**config.mk**
```make
export PLATFORM = ihp-sg13g2
export DESIGN_NAME = tl_master_mo_adapter
export DESIGN_NICKNAME = d
export VERILOG_FILES = /design/src/rtl/tl_master_mo_adapter.sv
export SDC_FILE = /design/constraint.sdc
export NUM_CORES = 1
export LEC_CHECK = 0
export ABC_AREA = 1
export CAP_MARGIN = 15
export CORE_UTILIZATION = 60
export CTS_BUF_LIST = sg13g2_buf_4 sg13g2_buf_8
export DETAILED_ROUTE_END_ITERATION = 16
export DONT_BUFFER_PORTS = 1
export PLACE_DENSITY = 0.8
export SLEW_MARGIN = 40
export SYNTH_ARGS = -nofsm -noshare
export SYNTH_HDL_FRONTEND = slang
export SYNTH_SLANG_ARGS = --single-unit
```
**constraint.sdc**
```tcl
create_clock -name clk -period 3.43 [get_ports clk]
set_input_delay 0.686 -clock clk [delete_from_list [all_inputs] [get_ports clk]]
set_output_delay 0.686 -clock clk [all_outputs]
set_load 0.05 [all_outputs]
```
**src/rtl/tl_master_mo_adapter.sv**
```systemverilog
// TileLink-UL multi-outstanding master adapter.
// Takes GET/PUTFULL/PUTPARTIAL commands from a small queue and issues them
// on channel A with a free source ID. Channel D beats are matched by source
// and returned in arrival order on the response port.
// Widths and opcodes come from the tl_pkg.vh macros. Fallback values below
// are used when those macros are not already defined.
// Optional feature: define TL_MASTER_TIMEOUT_EN to enable per-slot response
// timeouts of TIMEOUT_CYCLES cycles.

`ifndef TL_ADDR_BITS
`define TL_ADDR_BITS 32
`endif
`ifndef TL_DATA_BYTES
`define TL_DATA_BYTES 4
`endif
`ifndef TL_SIZE_BITS
`define TL_SIZE_BITS 2
`endif
`ifndef TL_SOURCE_BITS
`define TL_SOURCE_BITS 8
`endif
`ifndef TL_SINK_BITS
`define TL_SINK_BITS 1
`endif
`ifndef TL_A_PUTFULL
`define TL_A_PUTFULL 3'd0
`endif
`ifndef TL_A_PUTPARTIAL
`define TL_A_PUTPARTIAL 3'd1
`endif
`ifndef TL_A_GET
`define TL_A_GET 3'd4
`endif
`ifndef TL_D_ACCESSACK
`define TL_D_ACCESSACK 4'd0
`endif
`ifndef TL_D_ACCESSACKDATA
`define TL_D_ACCESSACKDATA 4'd1
`endif

module tl_master_mo_adapter #(
  parameter int NUM_SRC        = 4,
  parameter int SRC_BASE       = 0,
  parameter int CMD_DEPTH      = 2,
  parameter int TIMEOUT_CYCLES = 1024
) (
  input  logic                             clk,
  input  logic                             rst,
  // command queue
  input  logic                             cmd_valid,
  output logic                             cmd_ready,
  input  logic [1:0]                       cmd_type,
  input  logic [`TL_ADDR_BITS-1:0]         cmd_address,
  input  logic [`TL_SIZE_BITS-1:0]         cmd_size,
  input  logic [`TL_DATA_BYTES*8-1:0]      cmd_data,
  input  logic [`TL_DATA_BYTES-1:0]        cmd_mask,
  // channel A
  output logic                             a_valid,
  output logic [2:0]                       a_opcode,
  output logic [2:0]                       a_param,
  output logic [`TL_SIZE_BITS-1:0]         a_size,
  output logic [`TL_SOURCE_BITS-1:0]       a_source,
  output logic [`TL_ADDR_BITS-1:0]         a_address,
  output logic [`TL_DATA_BYTES-1:0]        a_mask,
  output logic [`TL_DATA_BYTES*8-1:0]      a_data,
  input  logic                             a_ready,
  // channel D
  input  logic                             d_valid,
  input  logic [3:0]                       d_opcode,
  input  logic [1:0]                       d_param,
  input  logic [`TL_SIZE_BITS-1:0]         d_size,
  input  logic [`TL_SOURCE_BITS-1:0]       d_source,
  input  logic [`TL_SINK_BITS-1:0]         d_sink,
  input  logic                             d_denied,
  input  logic [`TL_DATA_BYTES*8-1:0]      d_data,
  output logic                             d_ready,
  // response port
  output logic                             rsp_valid,
  input  logic                             rsp_ready,
  output logic [`TL_SOURCE_BITS-1:0]       rsp_source,
  output logic [`TL_DATA_BYTES*8-1:0]      rsp_data,
  output logic                             rsp_denied,
  output logic                             rsp_error,
  output logic [$clog2(NUM_SRC+1)-1:0]     outstanding,
  output logic                             idle
);

  localparam int AW     = `TL_ADDR_BITS;
  localparam int DB     = `TL_DATA_BYTES;
  localparam int DW     = `TL_DATA_BYTES * 8;
  localparam int SZW    = `TL_SIZE_BITS;
  localparam int SRCW   = `TL_SOURCE_BITS;
  localparam int SLOT_W = (NUM_SRC > 1) ? $clog2(NUM_SRC) : 1;
  localparam int PTR_W  = (CMD_DEPTH > 1) ? $clog2(CMD_DEPTH) : 1;
  localparam int CNT_W  = $clog2(CMD_DEPTH + 1);
  localparam int OUT_W  = $clog2(NUM_SRC + 1);

  // ---------------- command queue ----------------
  logic [1:0]       q_type_mem [CMD_DEPTH];
  logic [AW-1:0]    q_addr_mem [CMD_DEPTH];
  logic [SZW-1:0]   q_size_mem [CMD_DEPTH];
  logic [DW-1:0]    q_data_mem [CMD_DEPTH];
  logic [DB-1:0]    q_mask_mem [CMD_DEPTH];

  logic [PTR_W-1:0] wr_ptr_q, wr_ptr_d, rd_ptr_q, rd_ptr_d;
  logic [CNT_W-1:0] q_cnt_q, q_cnt_d;
  logic             q_empty, q_full, push, pop;

  logic [1:0]       head_type;
  logic [AW-1:0]    head_addr;
  logic [SZW-1:0]   head_size;
  logic [DW-1:0]    head_data;
  logic [DB-1:0]    head_mask;

  assign q_empty   = (q_cnt_q == '0);
  assign q_full    = (q_cnt_q == CNT_W'(CMD_DEPTH));
  assign cmd_ready = !q_full;
  assign push      = cmd_valid && !q_full;

  assign head_type = q_type_mem[rd_ptr_q];
  assign head_addr = q_addr_mem[rd_ptr_q];
  assign head_size = q_size_mem[rd_ptr_q];
  assign head_data = q_data_mem[rd_ptr_q];
  assign head_mask = q_mask_mem[rd_ptr_q];

  // Queue storage carries no reset: occupancy is tracked by q_cnt_q alone
  always_ff @(posedge clk) begin
    if (push) begin
      q_type_mem[wr_ptr_q] <= cmd_type;
      q_addr_mem[wr_ptr_q] <= cmd_address;
      q_size_mem[wr_ptr_q] <= cmd_size;
      q_data_mem[wr_ptr_q] <= cmd_data;
      q_mask_mem[wr_ptr_q] <= cmd_mask;
    end
  end

  // Queue pointer and occupancy update; pointers wrap naturally (power-of-two depth)
  always_comb begin
    wr_ptr_d = push ? wr_ptr_q + 1'b1 : wr_ptr_q;
    rd_ptr_d = pop  ? rd_ptr_q + 1'b1 : rd_ptr_q;
    q_cnt_d  = q_cnt_q + CNT_W'(push) - CNT_W'(pop);
  end

  // ---------------- slot tracking ----------------
  logic [NUM_SRC-1:0] busy_q, busy_d;
  logic [NUM_SRC-1:0] slot_get_q, slot_get_d;
  logic [SLOT_W-1:0]  free_idx;
  logic               any_free;
  logic               a_load;

  // Lowest-index free slot, taken from the registered busy vector so a slot
  // freed this cycle only becomes allocatable next cycle
  always_comb begin
    any_free = 1'b0;
    free_idx = '0;
    for (int i = NUM_SRC - 1; i >= 0; i--) begin
      if (!busy_q[i]) begin
        any_free = 1'b1;
        free_idx = SLOT_W'(i);
      end
    end
  end

  // ---------------- channel A register ----------------
  logic             a_valid_q, a_valid_d;
  logic [2:0]       a_opcode_q, a_opcode_d;
  logic [SZW-1:0]   a_size_q, a_size_d;
  logic [SRCW-1:0]  a_source_q, a_source_d;
  logic [AW-1:0]    a_address_q, a_address_d;
  logic [DB-1:0]    a_mask_q, a_mask_d;
  logic [DW-1:0]    a_data_q, a_data_d;
  logic             head_is_get;

  assign a_load      = (!a_valid_q || a_ready) && !q_empty && any_free;
  assign pop         = a_load;
  assign head_is_get = (head_type == 2'd0) || (head_type == 2'd3);

  // A stage: load the queue head into a free slot, otherwise hold while stalled
  always_comb begin
    a_valid_d   = a_valid_q;
    a_opcode_d  = a_opcode_q;
    a_size_d    = a_size_q;
    a_source_d  = a_source_q;
    a_address_d = a_address_q;
    a_mask_d    = a_mask_q;
    a_data_d    = a_data_q;
    if (a_load) begin
      a_valid_d   = 1'b1;
      a_size_d    = head_size;
      a_source_d  = SRCW'(SRC_BASE) + SRCW'(free_idx);
      a_address_d = head_addr;
      a_data_d    = head_data;
      a_mask_d    = '1;
      case (head_type)
        2'd1:    a_opcode_d = `TL_A_PUTFULL;
        2'd2: begin
          a_opcode_d = `TL_A_PUTPARTIAL;
          a_mask_d   = head_mask;
        end
        default: a_opcode_d = `TL_A_GET;
      endcase
    end else if (a_ready) begin
      a_valid_d = 1'b0;
    end
  end

  assign a_valid   = a_valid_q;
  assign a_opcode  = a_opcode_q;
  assign a_param   = 3'd0;
  assign a_size    = a_size_q;
  assign a_source  = a_source_q;
  assign a_address = a_address_q;
  assign a_mask    = a_mask_q;
  assign a_data    = a_data_q;

  // ---------------- channel D decode ----------------
  logic              rsp_valid_q, rsp_valid_d;
  logic [SRCW-1:0]   rsp_source_q, rsp_source_d;
  logic [DW-1:0]     rsp_data_q, rsp_data_d;
  logic              rsp_denied_q, rsp_denied_d;
  logic              rsp_error_q, rsp_error_d;
  logic              d_fire, d_in_range, d_hit, d_get, d_opc_ok, d_free;
  logic [SLOT_W-1:0] d_idx;
  int                d_off;
  logic              to_report;
  logic [SLOT_W-1:0] to_idx;
  logic              unused_d;

  assign unused_d = ^{d_param, d_size, d_sink};
  assign d_ready  = !rsp_valid_q || rsp_ready;
  assign d_fire   = d_valid && d_ready;

  // Map d_source onto a slot and classify the beat
  always_comb begin
    d_off      = int'(d_source) - SRC_BASE;
    d_in_range = (d_off >= 0) && (d_off < NUM_SRC);
    d_idx      = SLOT_W'(d_off);
    d_hit      = d_in_range && busy_q[d_idx];
    d_get      = d_hit && slot_get_q[d_idx];
    d_opc_ok   = d_get ? (d_opcode == `TL_D_ACCESSACKDATA)
                       : (d_opcode == `TL_D_ACCESSACK);
    d_free     = d_fire && d_hit;
  end

  // ---------------- optional response timeout ----------------
`ifdef TL_MASTER_TIMEOUT_EN
  localparam int TO_W = $clog2(TIMEOUT_CYCLES + 1);
  logic [NUM_SRC-1:0] to_expired;
  logic [NUM_SRC-1:0] alloc_vec;
  logic               any_expired;

  // One-hot of the slot being allocated this cycle
  always_comb begin
    alloc_vec = '0;
    if (a_load) alloc_vec[free_idx] = 1'b1;
  end

  for (genvar gi = 0; gi < NUM_SRC; gi++) begin : g_timeout
    logic [TO_W-1:0] cnt_q, cnt_d;

    // Per-slot age counter, saturating at the expiry point
    always_comb begin
      cnt_d = cnt_q;
      if (alloc_vec[gi]) cnt_d = '0;
      else if (busy_q[gi] && (cnt_q != TO_W'(TIMEOUT_CYCLES - 1))) cnt_d = cnt_q + 1'b1;
    end

    // Age counter register
    always_ff @(posedge clk or posedge rst) begin
      if (rst) cnt_q <= '0;
      else     cnt_q <= cnt_d;
    end

    assign to_expired[gi] = busy_q[gi] && (cnt_q == TO_W'(TIMEOUT_CYCLES - 1));
  end

  // Lowest expired slot wins; D beats always take precedence
  always_comb begin
    any_expired = 1'b0;
    to_idx      = '0;
    for (int i = NUM_SRC - 1; i >= 0; i--) begin
      if (to_expired[i]) begin
        any_expired = 1'b1;
        to_idx      = SLOT_W'(i);
      end
    end
  end

  assign to_report = !d_fire && (!rsp_valid_q || rsp_ready) && any_expired;
`else
  localparam int unused_timeout = TIMEOUT_CYCLES;
  assign to_report = 1'b0;
  assign to_idx    = '0;
`endif

  // Slot busy/type bookkeeping: free on D hit or timeout report, mark on A load
  always_comb begin
    busy_d     = busy_q;
    slot_get_d = slot_get_q;
    if (d_free)    busy_d[d_idx]  = 1'b0;
    if (to_report) busy_d[to_idx] = 1'b0;
    if (a_load) begin
      busy_d[free_idx]     = 1'b1;
      slot_get_d[free_idx] = head_is_get;
    end
  end

  // Response register: hold until accepted, load from D or a timeout report
  always_comb begin
    rsp_valid_d  = rsp_valid_q && !rsp_ready;
    rsp_source_d = rsp_source_q;
    rsp_data_d   = rsp_data_q;
    rsp_denied_d = rsp_denied_q;
    rsp_error_d  = rsp_error_q;
    if (d_fire) begin
      rsp_valid_d  = 1'b1;
      rsp_source_d = d_source;
      rsp_data_d   = d_get ? d_data : '0;
      rsp_denied_d = d_denied;
      rsp_error_d  = !d_hit || !d_opc_ok;
    end else if (to_report) begin
      rsp_valid_d  = 1'b1;
      rsp_source_d = SRCW'(SRC_BASE) + SRCW'(to_idx);
      rsp_data_d   = '0;
      rsp_denied_d = 1'b0;
      rsp_error_d  = 1'b1;
    end
  end

  logic [OUT_W-1:0] out_q, out_d;

  // Busy-slot count: +1 on A load, -1 on any slot free
  always_comb begin
    out_d = out_q + OUT_W'(a_load) - OUT_W'(d_free || to_report);
  end

  // State registers
  always_ff @(posedge clk or posedge rst) begin
    if (rst) begin
      wr_ptr_q     <= '0;
      rd_ptr_q     <= '0;
      q_cnt_q      <= '0;
      busy_q       <= '0;
      slot_get_q   <= '0;
      a_valid_q    <= 1'b0;
      a_opcode_q   <= '0;
      a_size_q     <= '0;
      a_source_q   <= '0;
      a_address_q  <= '0;
      a_mask_q     <= '0;
      a_data_q     <= '0;
      rsp_valid_q  <= 1'b0;
      rsp_source_q <= '0;
      rsp_data_q   <= '0;
      rsp_denied_q <= 1'b0;
      rsp_error_q  <= 1'b0;
      out_q        <= '0;
    end else begin
      wr_ptr_q     <= wr_ptr_d;
      rd_ptr_q     <= rd_ptr_d;
      q_cnt_q      <= q_cnt_d;
      busy_q       <= busy_d;
      slot_get_q   <= slot_get_d;
      a_valid_q    <= a_valid_d;
      a_opcode_q   <= a_opcode_d;
      a_size_q     <= a_size_d;
      a_source_q   <= a_source_d;
      a_address_q  <= a_address_d;
      a_mask_q     <= a_mask_d;
      a_data_q     <= a_data_d;
      rsp_valid_q  <= rsp_valid_d;
      rsp_source_q <= rsp_source_d;
      rsp_data_q   <= rsp_data_d;
      rsp_denied_q <= rsp_denied_d;
      rsp_error_q  <= rsp_error_d;
      out_q        <= out_d;
    end
  end

  assign rsp_valid   = rsp_valid_q;
  assign rsp_source  = rsp_source_q;
  assign rsp_data    = rsp_data_q;
  assign rsp_denied  = rsp_denied_q;
  assign rsp_error   = rsp_error_q;
  assign outstanding = out_q;
  assign idle        = q_empty && (busy_q == '0) && !a_valid_q && !rsp_valid_q;

endmodule

```
; ---- After elaboration in Yosys (flattened, before gate mapping)
; Memories as Yosys holds them, arrays and structs flattened. A register that Yosys moved wholly into a read port is not among the register bits.
; Index checks and enable logic that the tools add are counted.
[word_totals]
ff_bits = 68
ramBits = 144
output_inout_bits = 134
memories = 5
[mem_list]
columns = memory, words, word_bits, read_ports, rd_clocked_by_memory_dff, write_ports, line_no
row1 = q_addr_mem, 2, 32, 1, 1, 1, 100  ; logic [AW-1:0] q_addr_mem [CMD_DEPTH];
row2 = q_data_mem, 2, 32, 1, 1, 1, 102  ; logic [DW-1:0] q_data_mem [CMD_DEPTH];
row3 = q_mask_mem, 2, 4, 1, 0, 1, 103  ; logic [DB-1:0] q_mask_mem [CMD_DEPTH];
row4 = q_size_mem, 2, 2, 1, 1, 1, 101  ; logic [SZW-1:0] q_size_mem [CMD_DEPTH];
row5 = q_type_mem, 2, 2, 1, 0, 1, 99  ; logic [1:0] q_type_mem [CMD_DEPTH];
[op_classes]
add_sub_neg = 6
n_lt_le_gt_ge = 6
n_eq_ne = 5
muxes = 32
bitwise_logic = 3
reduce_logical = 30
[ops]
columns = cell, n
row1 = $mux 32, 2
row2 = $mux 1, 16
row3 = $logic_and 1x1->1, 14
row4 = $mux 4, 3
row5 = $ge 8x1->1 const B, 1
row6 = $logic_not 4->1, 2
row7 = $lt 8x3->1 const B, 1
row8 = $mux 2, 4
row9 = $mux 8, 1
row10 = $logic_not 1->1, 7
row11 = $eq 2x2->1 const B, 3
row12 = $lt 2x3->1 const B, 2
row13 = $pmux 3 s2, 1
row14 = $and 4x4->4, 1
row15 = $bmux 1 s2, 2
row16 = $bwmux 4, 1
row17 = $demux 1 s2, 2
row18 = $eq 4x1->1 const B, 1
row19 = $ge 2x1->1 const B, 2
row20 = $logic_not 2->1, 2
row21 = $logic_or 1x1->1, 4
row22 = $not 4->4, 1
row23 = $or 4x4->4, 1
row24 = $add 3x1->3, 1
row25 = other kinds (6), 7

; ---- Depth between registers and ports, before layout
; Gate-level depths: netlist (run 1).
[logic_depth]
ltp_word = 10
mapped_depth = 12
ltp_nobuf = 12

; ---- Worst setup path after synthesis (run 1)
; No wires, ideal clock.
[synth_timing]
path_kind = reg2out
from = register a_valid_q, in the netlist a_valid
to = output port idle
arrival_ns = 1.099
required_time_ns = 2.744
slack_ns = 1.645
path_stages_with_launch = 4
n_path_buf = 0
path_cell_list = dfrbpq_1 inv_1 nand2_1 nor4_1
[synth_via]
elab_chain_len = 3
[synth_rtl]
columns = element, line_no
row1 = start: declaration, 165  ; logic a_valid_q, a_valid_d;
row2 = start signal: assignment, 364  ; a_valid_q <= a_valid_d;
row3 = $logic_not 1->1, 386  ; assign idle = q_empty && (busy_q == '0) && !a_valid_q && !rsp_valid_q;
row4 = $logic_and 1x1->1 (2 in a row), 386
row5 = end: declaration, 85  ; output logic idle
; Every way passes these cells.

; ---- Worst setup path in the final report (run 1)
; Same ends and word-level chain as after synthesis.

==> flow_summary.ini, run 1 <==
[status]
status = finished, final reports clean

[cts]
clk_pin_slew_worst_paths_ns = 0.03
cts_hold_buf = 0
post_cts_resized = 0
postCtsSetupRepairBufs = 0
cts-root-buf = buf_8
cts_buffers = 44
ctsHtreeMaxLevel = 3
clk_path_buf_depth = 3
cts.sinks = 277
cts_tree = built
insertion_delay_ns = 0.28

[logic_synthesis]
ys_top_cells_by_area = dfrbpq_1 63%, o21ai_1 14%, nand2_1 9.0%
synthCells = 1238
synth_top_area_share_pct = 63.2
synth_seq_cells = 277
synth_top_cell_by_area = dfrbpq_1
yosys.cell_count.top_type = o21ai_1
ys.flop_type = dfrbpq_1
ys_warn_count = 1
mappedNetlistArea_um2 = 21500
synth-seq-area-share_pct = 63.2
synthTopCellsByCount = 324 x o21ai_1, 277 x dfrbpq_1, 266 x nand2_1
ys_types = 30
syn_area_per_cell_um2 = 17.3

[sta]
slew_headroom_pct = 62.3
fin_crit_ns = 2.18
setup_ws_ns = 1.25
setup_viol = 0
rsz0062_at_grt = no
fmax_mhz = 460
skew_ns = 0.0104
finalSetupTns_ns = 0
drv_fanout = 0
maxSlewViolCount = 0
worst_pin_slew_ns = 0.945
hold_viol_final = 0
timing.final.crit_share_pct = 63.4

[route]
ant_nets = 0
viasPerCell = 5.73
wl_per_cell_um = 26.0
drt_iter0_markers = 378
vias = 8465
drcViolationCount = 0
dr.pass1.iters = 4
wirelength_um = 38400

[setup_path]
critPathLaunchType = register
endpoint_kind = output port
crit_chain = inv_1 -> nand2_1 -> nor4_1
cp_max_fo = 3
cp.arrival_ns = 1.49
cp_top_family = simple AND/OR/NAND/NOR gates
cp.buffers_inverters = 1
critPathKind = reg -> out
crit_required_ns = 2.74
critical_path.max_stage_delay_ns = 0.75
critPathSlowestCell = nor4_1

[floorplan]
dieArea_um2 = 50200
dieHeight_um = 224
start_util_pct = 61.4
fp-row-count = 49
die_w_um = 224
core_area_um2 = 34900
top_level_ports = 262
taps = 0

[global_route]
track_usage_pct = 10.0
grt_max_degree = 9
grt_pass1_vias = 8693
grt_pass1_wl_um = 59900
overflow = 0
antenna_found_initial = 0

[layout]
area_delta_synth_final_pct = 11.4
fin_area_um2 = 23900
n_antenna_cell = 0
drive_above_1_share_pct = 5.01
finalNetCount = 1602

[placed_design]
globalplace.congestion = 0.629
hpwl_um = 30600
port_buffers = 0
dpl_cell_area_um2 = 22700
dp_slack_ns = 1.32

[hold_path]
hold_class = reg -> reg

[pwr]
power.density_nw_per_um2 = 461
power.leakage_nw = 819
power.total_mw = 11.0
ir_worst_vdd_mv = 7.63

[run]
cap_viol_max_count = 0
==> report_power, final <==
part	total [mW]	switching (mW)	internal, mW
registers	7.32	1.22	6.11
logic	1.86	1.12	0.740
clock network	1.84	0.767	1.07
==> kinds of logic after synthesis <==
| logic type | Yosys count | share of synthesized area, % |
|---|---|---|
| XOR/XNOR | 11 | 0.744 |
| other | 2 | 0.0676 |
| AND/OR/NAND/NOR | 386 | 14.2 |
| multiplexers | 4 | 0.338 |
| buffers and inverters | 217 | 6.84 |
| AO/OA/AOI/OAI | 341 | 14.6 |
| flip-flops | 277 | 63.2 |
==> placed cells by master (no fill, tap or decap), drive strengths merged <==
master	instances
a21o	3
a21oi	5
a22oi	9
buf	171
dfrbpq	277
inv	134
mux2	4
nand2	275
nand2b	77
nand3	10
nand4	2
nor2	15
nor2b	2
nor3	2
nor4	3
o21ai	324
tiehi	144
tielo	10
xnor2	8
xor2	3
==> per-layer routing <==
layer / vias up / wire length (µm) / global-route usage (%)
Metal5: - / 0 / 0
Metal4: 0 / 665 / 0
Metal3: 129 / 17700 / 16.4
Metal2: 3823 / 20100 / 24.4
Metal1: 4513 / - / -
==> metrics by stage <==
stage	hold WS [ns]	std cells	util [%]
after global routing	0.297	1478	68.5
after detailed placement	0.278	1428	65.1
after CTS	0.288	1478	68.5
final	0.286	1478	68.5
after global placement	0.275	1428	65.1
after floorplan	0.265	1390	-
==> cell type report <==
type	count	area, µm²
timing repair buffer	121	880
fill	1650	11000
clock buffer	50	1180
tie	154	1120
inverter	134	757
multi-input combinational	742	6410
sequential	277	13600
==> state kept, by name, summed over array words and instances, names as in the netlist, 8 cells and up <==
signal	flops
q_addr_mem	64
q_data_mem	64
a_address	32
a_data	32
rsp_data	32
q_mask_mem	8
rsp_source	8
==> path summary, 6_finish.rpt <==
path                                   from                to  slack, ns  cells after the start
hold reg to reg            q_size_mem[1][1]  q_size_mem[1][1]       0.29                      2
max in group asynchronous               rst     slot_get_q[3]       1.88                      4
min in group asynchronous               rst     a_address[12]       0.80                      1
setup reg to reg                 q_cnt_q[0]  q_addr_mem[0][1]       1.36                     11
hold / removal             q_size_mem[1][1]  q_size_mem[1][1]       0.29                      2
setup / recovery                    a_valid              idle       1.25                      3
==> worst register-to-register path, delay by kind of cell (launching register included) <==
kind | cells | stage delay (ns)
simple gates | 4 | 0.74
buf+inv | 6 | 0.92
compound gates | 1 | 0.06
flops | 1 | 0.21
(Power assumes the default switching activity.)
==> run 2: changes to the inputs <==
--- a/config.mk
+++ b/config.mk
@@ -5,9 +5,9 @@
 export SDC_FILE = /design/constraint.sdc
 export NUM_CORES = 1
 export LEC_CHECK = 0
-export ABC_AREA = 1
+export ABC_AREA = 0
 export CAP_MARGIN = 15
-export CORE_UTILIZATION = 60
+export CORE_UTILIZATION = 57
 export CTS_BUF_LIST = sg13g2_buf_4 sg13g2_buf_8
 export DETAILED_ROUTE_END_ITERATION = 16
 export DONT_BUFFER_PORTS = 1
==> constraint.sdc (replaced) <==
create_clock -name clk -period 1.8 [get_ports clk]
set_input_delay 0.36 -clock clk [delete_from_list [all_inputs] [get_ports clk]]
set_output_delay 0.36 -clock clk [all_outputs]
set_load 0.05 [all_outputs]
==> flow_summary.ini, run 2 <==
[status]
status = finished, final reports clean

[route]
wirelength_um = 37900
wl_per_cell_um = 31.8
viasPerCell = 5.93
ant_nets = 0
drcViolationCount = 0
vias = 7068
drt_iter0_markers = 341
dr.pass1.iters = 4

[floorplan]
taps = 0
die_w_um = 229
dieHeight_um = 229
core_area_um2 = 36600
dieArea_um2 = 52400
fp-row-count = 50
top_level_ports = 262
start_util_pct = 58.6

[global_route]
antenna_found_initial = 0
grt_pass1_wl_um = 56700
overflow = 0
grt_pass1_vias = 7510
grt_max_degree = 9
track_usage_pct = 9.43

[setup_path]
critPathSlowestCell = dfrbpq_1
critical_path.max_stage_delay_ns = 0.31
cp_max_fo = 4
critPathKind = reg -> out
crit_required_ns = 1.44
cp.arrival_ns = 1.17
r2r.worst_path.cells = 7
endpoint_kind = output port
crit_chain = or4_1 -> nor4_1 -> buf_1
critPathLaunchType = register

[hold_path]
whs_path_depth = 1
hold_class = in -> reg

[logic_synthesis]
ys_types = 36
ys_top_cells_by_area = dfrbpq_1 63%, mux2_1 13%, o21ai_1 3.1%
yosys.cell_count.top_type = dfrbpq_1
synthCells = 943
syn_area_per_cell_um2 = 22.7
synthTopCellsByCount = 277 x dfrbpq_1, 156 x mux2_1, 74 x o21ai_1
mappedNetlistArea_um2 = 21400
ys_warn_count = 1
synth-seq-area-share_pct = 63.3
synth_seq_cells = 277
synth_top_area_share_pct = 63.3
synth_top_cell_by_area = dfrbpq_1
ys.flop_type = dfrbpq_1

[placed_design]
dpl_cell_area_um2 = 22600
globalplace.congestion = 0.512
hpwl_um = 30500
port_buffers = 0

[sta]
drv_fanout = 0
fmax_mhz = 653
hold_viol_final = 0
finalSetupTns_ns = 0
setup_viol = 0
maxSlewViolCount = 0
timing.final.crit_share_pct = 85.0
worst_pin_slew_ns = 0.294
slew_headroom_pct = 88.3
fin_crit_ns = 1.53
rsz0062_at_grt = no
skew_ns = 0.00857

[pwr]
power.internal_mw = 16.1
power.leakage_nw = 961
p_comb_share_pct = 19.7
power.density_nw_per_um2 = 917
ir_worst_vdd_mv = 9.39
pwr-share-seq_pct = 64.1
clkPwrFrac_pct = 16.2
switchingPower_mw = 5.69
switching_share_pct = 26.1

[layout]
largestRegisters = q_addr_mem (64), q_data_mem (64)
fin_area_um2 = 23800
finalNetCount = 1316
fillers = 1671
n_antenna_cell = 0
final_common_cell = dfrbpq_1
drive_above_1_share_pct = 6.88
utilization_pct = 65.0
mostFrequentLayoutCells = 277 x dfrbpq_1, 156 x mux2_1, 144 x tiehi, 101 x buf_1, 74 x o21ai_1
area_delta_synth_final_pct = 10.9

[cts]
post_cts_resized = 0
clk_path_buf_depth = 3
postCtsSetupRepairBufs = 0
cts_buffers = 44
cts_hold_buf = 0
cts_tree = built
cts.sinks = 277
insertion_delay_ns = 0.28
ctsHtreeMaxLevel = 3
cts-root-buf = buf_8
clk_pin_slew_worst_paths_ns = 0.03

[run]
cap_viol_max_count = 0
[run 2: cell count changes after synthesis, moves of 33 or more]
cell / change
a21o_1: +33
a21oi_1: +69
and2_1: +35
inv_1: -117
mux2_1: +152
nand2_1: -193
nand2b_1: -70
nor2b_1: +67
o21ai_1: -250
[run 2: power by group through the flow]
| stage | clock (mW) | sequential (mW) | combinational (mW) |
|---|---|---|---|
| final | 3.54 | 14.0 | 4.29 |
| after global routing | 3.79 | 14.2 | 4.76 |
| after CTS | 3.60 | 14.0 | 4.32 |
| after detailed placement | 0 | 14.1 | 4.30 |
| after global placement | 0 | 14.0 | 4.15 |
| after floorplan | 0 | 13.6 | 3.57 |
[run 2: worst paths after layout]
kind                       startpoint             to  slack (ns)
max                           a_valid           idle        0.27
min                           d_valid      rsp_valid        0.19
max reg2reg                   a_valid      a_size[1]        0.40
min reg2reg                  wr_ptr_q       wr_ptr_q        0.29
max in group asynchronous         rst  a_address[21]        0.99
min in group asynchronous         rst      a_data[6]        0.41
[run 2: kinds of logic after synthesis]
family	Yosys count	share of synthesized area, %
DFF	277	63.3
and+or+nand+nor	215	8.61
AOI/OAI and AO/OA	188	8.62
muxes	161	13.8
buffers and inverters	88	4.70
xor gates and xnor gates	12	0.813
other	2	0.0678
[run 2: layout make-up]
class	count	area (µm²)	share of cell area, %
Sequential cell	277	13600	57.1
Multi-Input combinational cell	576	6830	28.7
Clock buffer	50	1180	4.96
Tie cell	154	1120	4.70
Timing Repair Buffer	123	1000	4.21
Inverter	12	67.1	0.282
[run 2: worst max-delay path, delay by kind of cell, from the launching register on]
family | cells | cell delay (ns)
DFF | 1 | 0.31
and+or+nand+nor | 2 | 0.33
buffers and inverters | 1 | 0.25
[run 2: per-stage QoR]
| step | setup WS, ns | instances | total power, mW | hold WS (ns) |
|---|---|---|---|---|
| detailed placement | 0.260 | 1142 | 18.4 | 0.293 |
| global placement | 0.287 | 1142 | 18.2 | 0.292 |
| global route | 0.183 | 1192 | 22.8 | 0.154 |
| finish | 0.270 | 1192 | 21.8 | 0.188 |
| floorplan | 0.0697 | 1095 | 17.2 | 0.271 |
| CTS | 0.230 | 1192 | 21.9 | 0.160 |
[run 2: metal layers]
layer,track usage [%],routed length (µm),vias up
Metal5,0,12,-
Metal4,0,277,2
Metal3,15.5,17500,51
Metal2,22.9,20200,3219
Metal1,-,-,3796
==> run 3: changes to the inputs <==
--- a/config.mk
+++ b/config.mk
@@ -5,7 +5,7 @@
 export SDC_FILE = /design/constraint.sdc
 export NUM_CORES = 1
 export LEC_CHECK = 0
-export ABC_AREA = 0
+export ABC_AREA = 1
 export CAP_MARGIN = 15
 export CORE_UTILIZATION = 57
 export CTS_BUF_LIST = sg13g2_buf_4 sg13g2_buf_8
==> flow_summary.ini, run 3 (synthesis gave the netlist of run 1 again) <==
[route]
wl_metal4_um = 576
dr.pass1.iters = 4
wirelength_um = 38400
wl_per_cell_um = 25.4
viasPerCell = 5.62
vias = 8494
drcViolationCount = 0
drt_iter0_markers = 395
wl_metal3_um = 17900
metal2_length_um = 20000
ant_nets = 0

[cts]
post_cts_resized = 0
cts_hold_buf = 0
ctsHtreeMaxLevel = 3
cts.sinks = 277
cts-root-buf = buf_8
cts_buffers = 44
insertion_delay_ns = 0.28
clk_pin_slew_worst_paths_ns = 0.03
cts_tree = built
postCtsSetupRepairBufs = 0
clk_path_buf_depth = 3

[setup_path]
critical_path.max_stage_delay_ns = 0.25
critPathKind = reg -> out
critPathLaunchType = register
r2r.worst_path.cells = 9
cp_max_fo = 2
cp.arrival_ns = 1.23
endpoint_kind = output port
critical_path_cell_count = 5
cp.buffers_inverters = 3
r2r-start = q_cnt_q[0]
endpoint = idle
critPathSlowestCell = buf_1
crit_top_cell = buf_1
r2r_end = q_addr_mem[0][12]
crit_required_ns = 1.44
crit_chain = buf_1 -> inv_1 -> nand2_1 -> nor4_1 -> buf_1
r2r_slack_ns = 0.37
crit_start = a_valid
cp_top_family = buffers and inverters

[sta]
fmax_mhz = 629
fin_crit_ns = 1.59
setup_viol = 0
drv_fanout = 0
finalSetupTns_ns = 0
worst_pin_slew_ns = 0.307
rsz0062_at_grt = no
skew_ns = 0.00668
timing.final.crit_share_pct = 88.3
maxSlewViolCount = 0
hold_viol_final = 0
slew_headroom_pct = 87.7
setup_ws_ns = 0.210

[hold_path]
hold_class = in -> reg

[floorplan]
taps = 0
start_util_pct = 58.7
top_level_ports = 262
die_w_um = 229
fp-row-count = 50
core_area_um2 = 36600
dieHeight_um = 229
dieArea_um2 = 52500

[layout]
fin_area_um2 = 24300
largestRegisters = q_addr_mem (64), q_data_mem (64)
fillers = 1766
n_antenna_cell = 0
drive_above_1_share_pct = 6.49
finalNetCount = 1635
area_delta_synth_final_pct = 13.1
mostFrequentLayoutCells = 324 x o21ai_1, 277 x dfrbpq_1, 266 x nand2_1, 144 x tiehi, 130 x buf_1
utilization_pct = 66.4
final_common_cell = o21ai_1

[pwr]
clkPwrFrac_pct = 16.6
p_comb_share_pct = 17.4
switchingPower_mw = 5.93
power.total_mw = 21.1
ir_worst_vdd_mv = 13.8
switching_share_pct = 28.1
pwr-share-seq_pct = 66.0
power.leakage_nw = 903
power.density_nw_per_um2 = 870
power.internal_mw = 15.2

[global_route]
track_usage_pct = 9.51
top_usage_layer = Metal2
grtUsagemetal2_pct = 23.1
grt_pass1_wl_um = 59200
antenna_found_initial = 0
grt_pass1_vias = 8791
grt_util_metal3_pct = 15.6
grt_max_degree = 9
overflow = 0
metal4_usage_pct = 0

[placed_design]
port_buffers = 0
dp_slack_ns = 0.276
hpwl_um = 30700
dpl_cell_area_um2 = 23100
globalplace.congestion = 0.525

[status]
status = finished, final reports clean

[run]
cap_viol_max_count = 0
[run 3: worst min path at each step]
stage / start / depth (start not counted) / end
3_5_place_dp: q_addr_mem[1][20] / 2 / q_addr_mem[1][20]
5_1_grt: a_ready / 1 / a_valid
6_report: a_ready / 1 / a_valid
4_1_cts: a_ready / 1 / a_valid
2_1_floorplan: q_addr_mem[1][31] / 2 / q_addr_mem[1][31]
3_3_place_gp: q_data_mem[1][30] / 2 / q_data_mem[1][30]
[run 3: layer usage]
metal | vias to the layer above | share of wire [%]
Metal1 | 4580 | -
Metal2 | 3806 | 52
Metal3 | 108 | 47
Metal4 | 0 | 1.5
Metal5 | - | 0
[run 3: worst reg2reg max path: cells and delay by family (launching register included)]
kind            cells  stage delay, ns
compound gates      1            0.12
buf+inv             5            0.57
flops               1            0.20
simple gates        3            0.41
[run 3: area by class of cell]
cell class	count	area, µm²	share of cell area (%)
flip-flops and latches	277	13600	55.9
tie cells	154	1120	4.60
repair buffers	154	1230	5.08
multi-input cells	742	6410	26.4
inverters	134	758	3.12
clock buffers	50	1180	4.86
[run 3: power groups by stage]
stage | logic, mW | clock network, mW | registers, mW
3_5_place_dp | 3.66 | 0 | 14.0
3_3_place_gp | 3.50 | 0 | 14.0
2_1_floorplan | 2.79 | 0 | 13.6
5_1_grt | 4.21 | 3.78 | 14.1
4_1_cts | 3.68 | 3.57 | 14.0
6_report | 3.66 | 3.51 | 13.9
[run 3: metrics by stage]
| stage | hold WS [ns] | cells |
|---|---|---|
| floorplan | 0.265 | 1390 |
| global placement | 0.275 | 1461 |
| detailed placement | 0.279 | 1461 |
| CTS | 0.152 | 1511 |
| global route | 0.136 | 1511 |
| finish | 0.174 | 1511 |
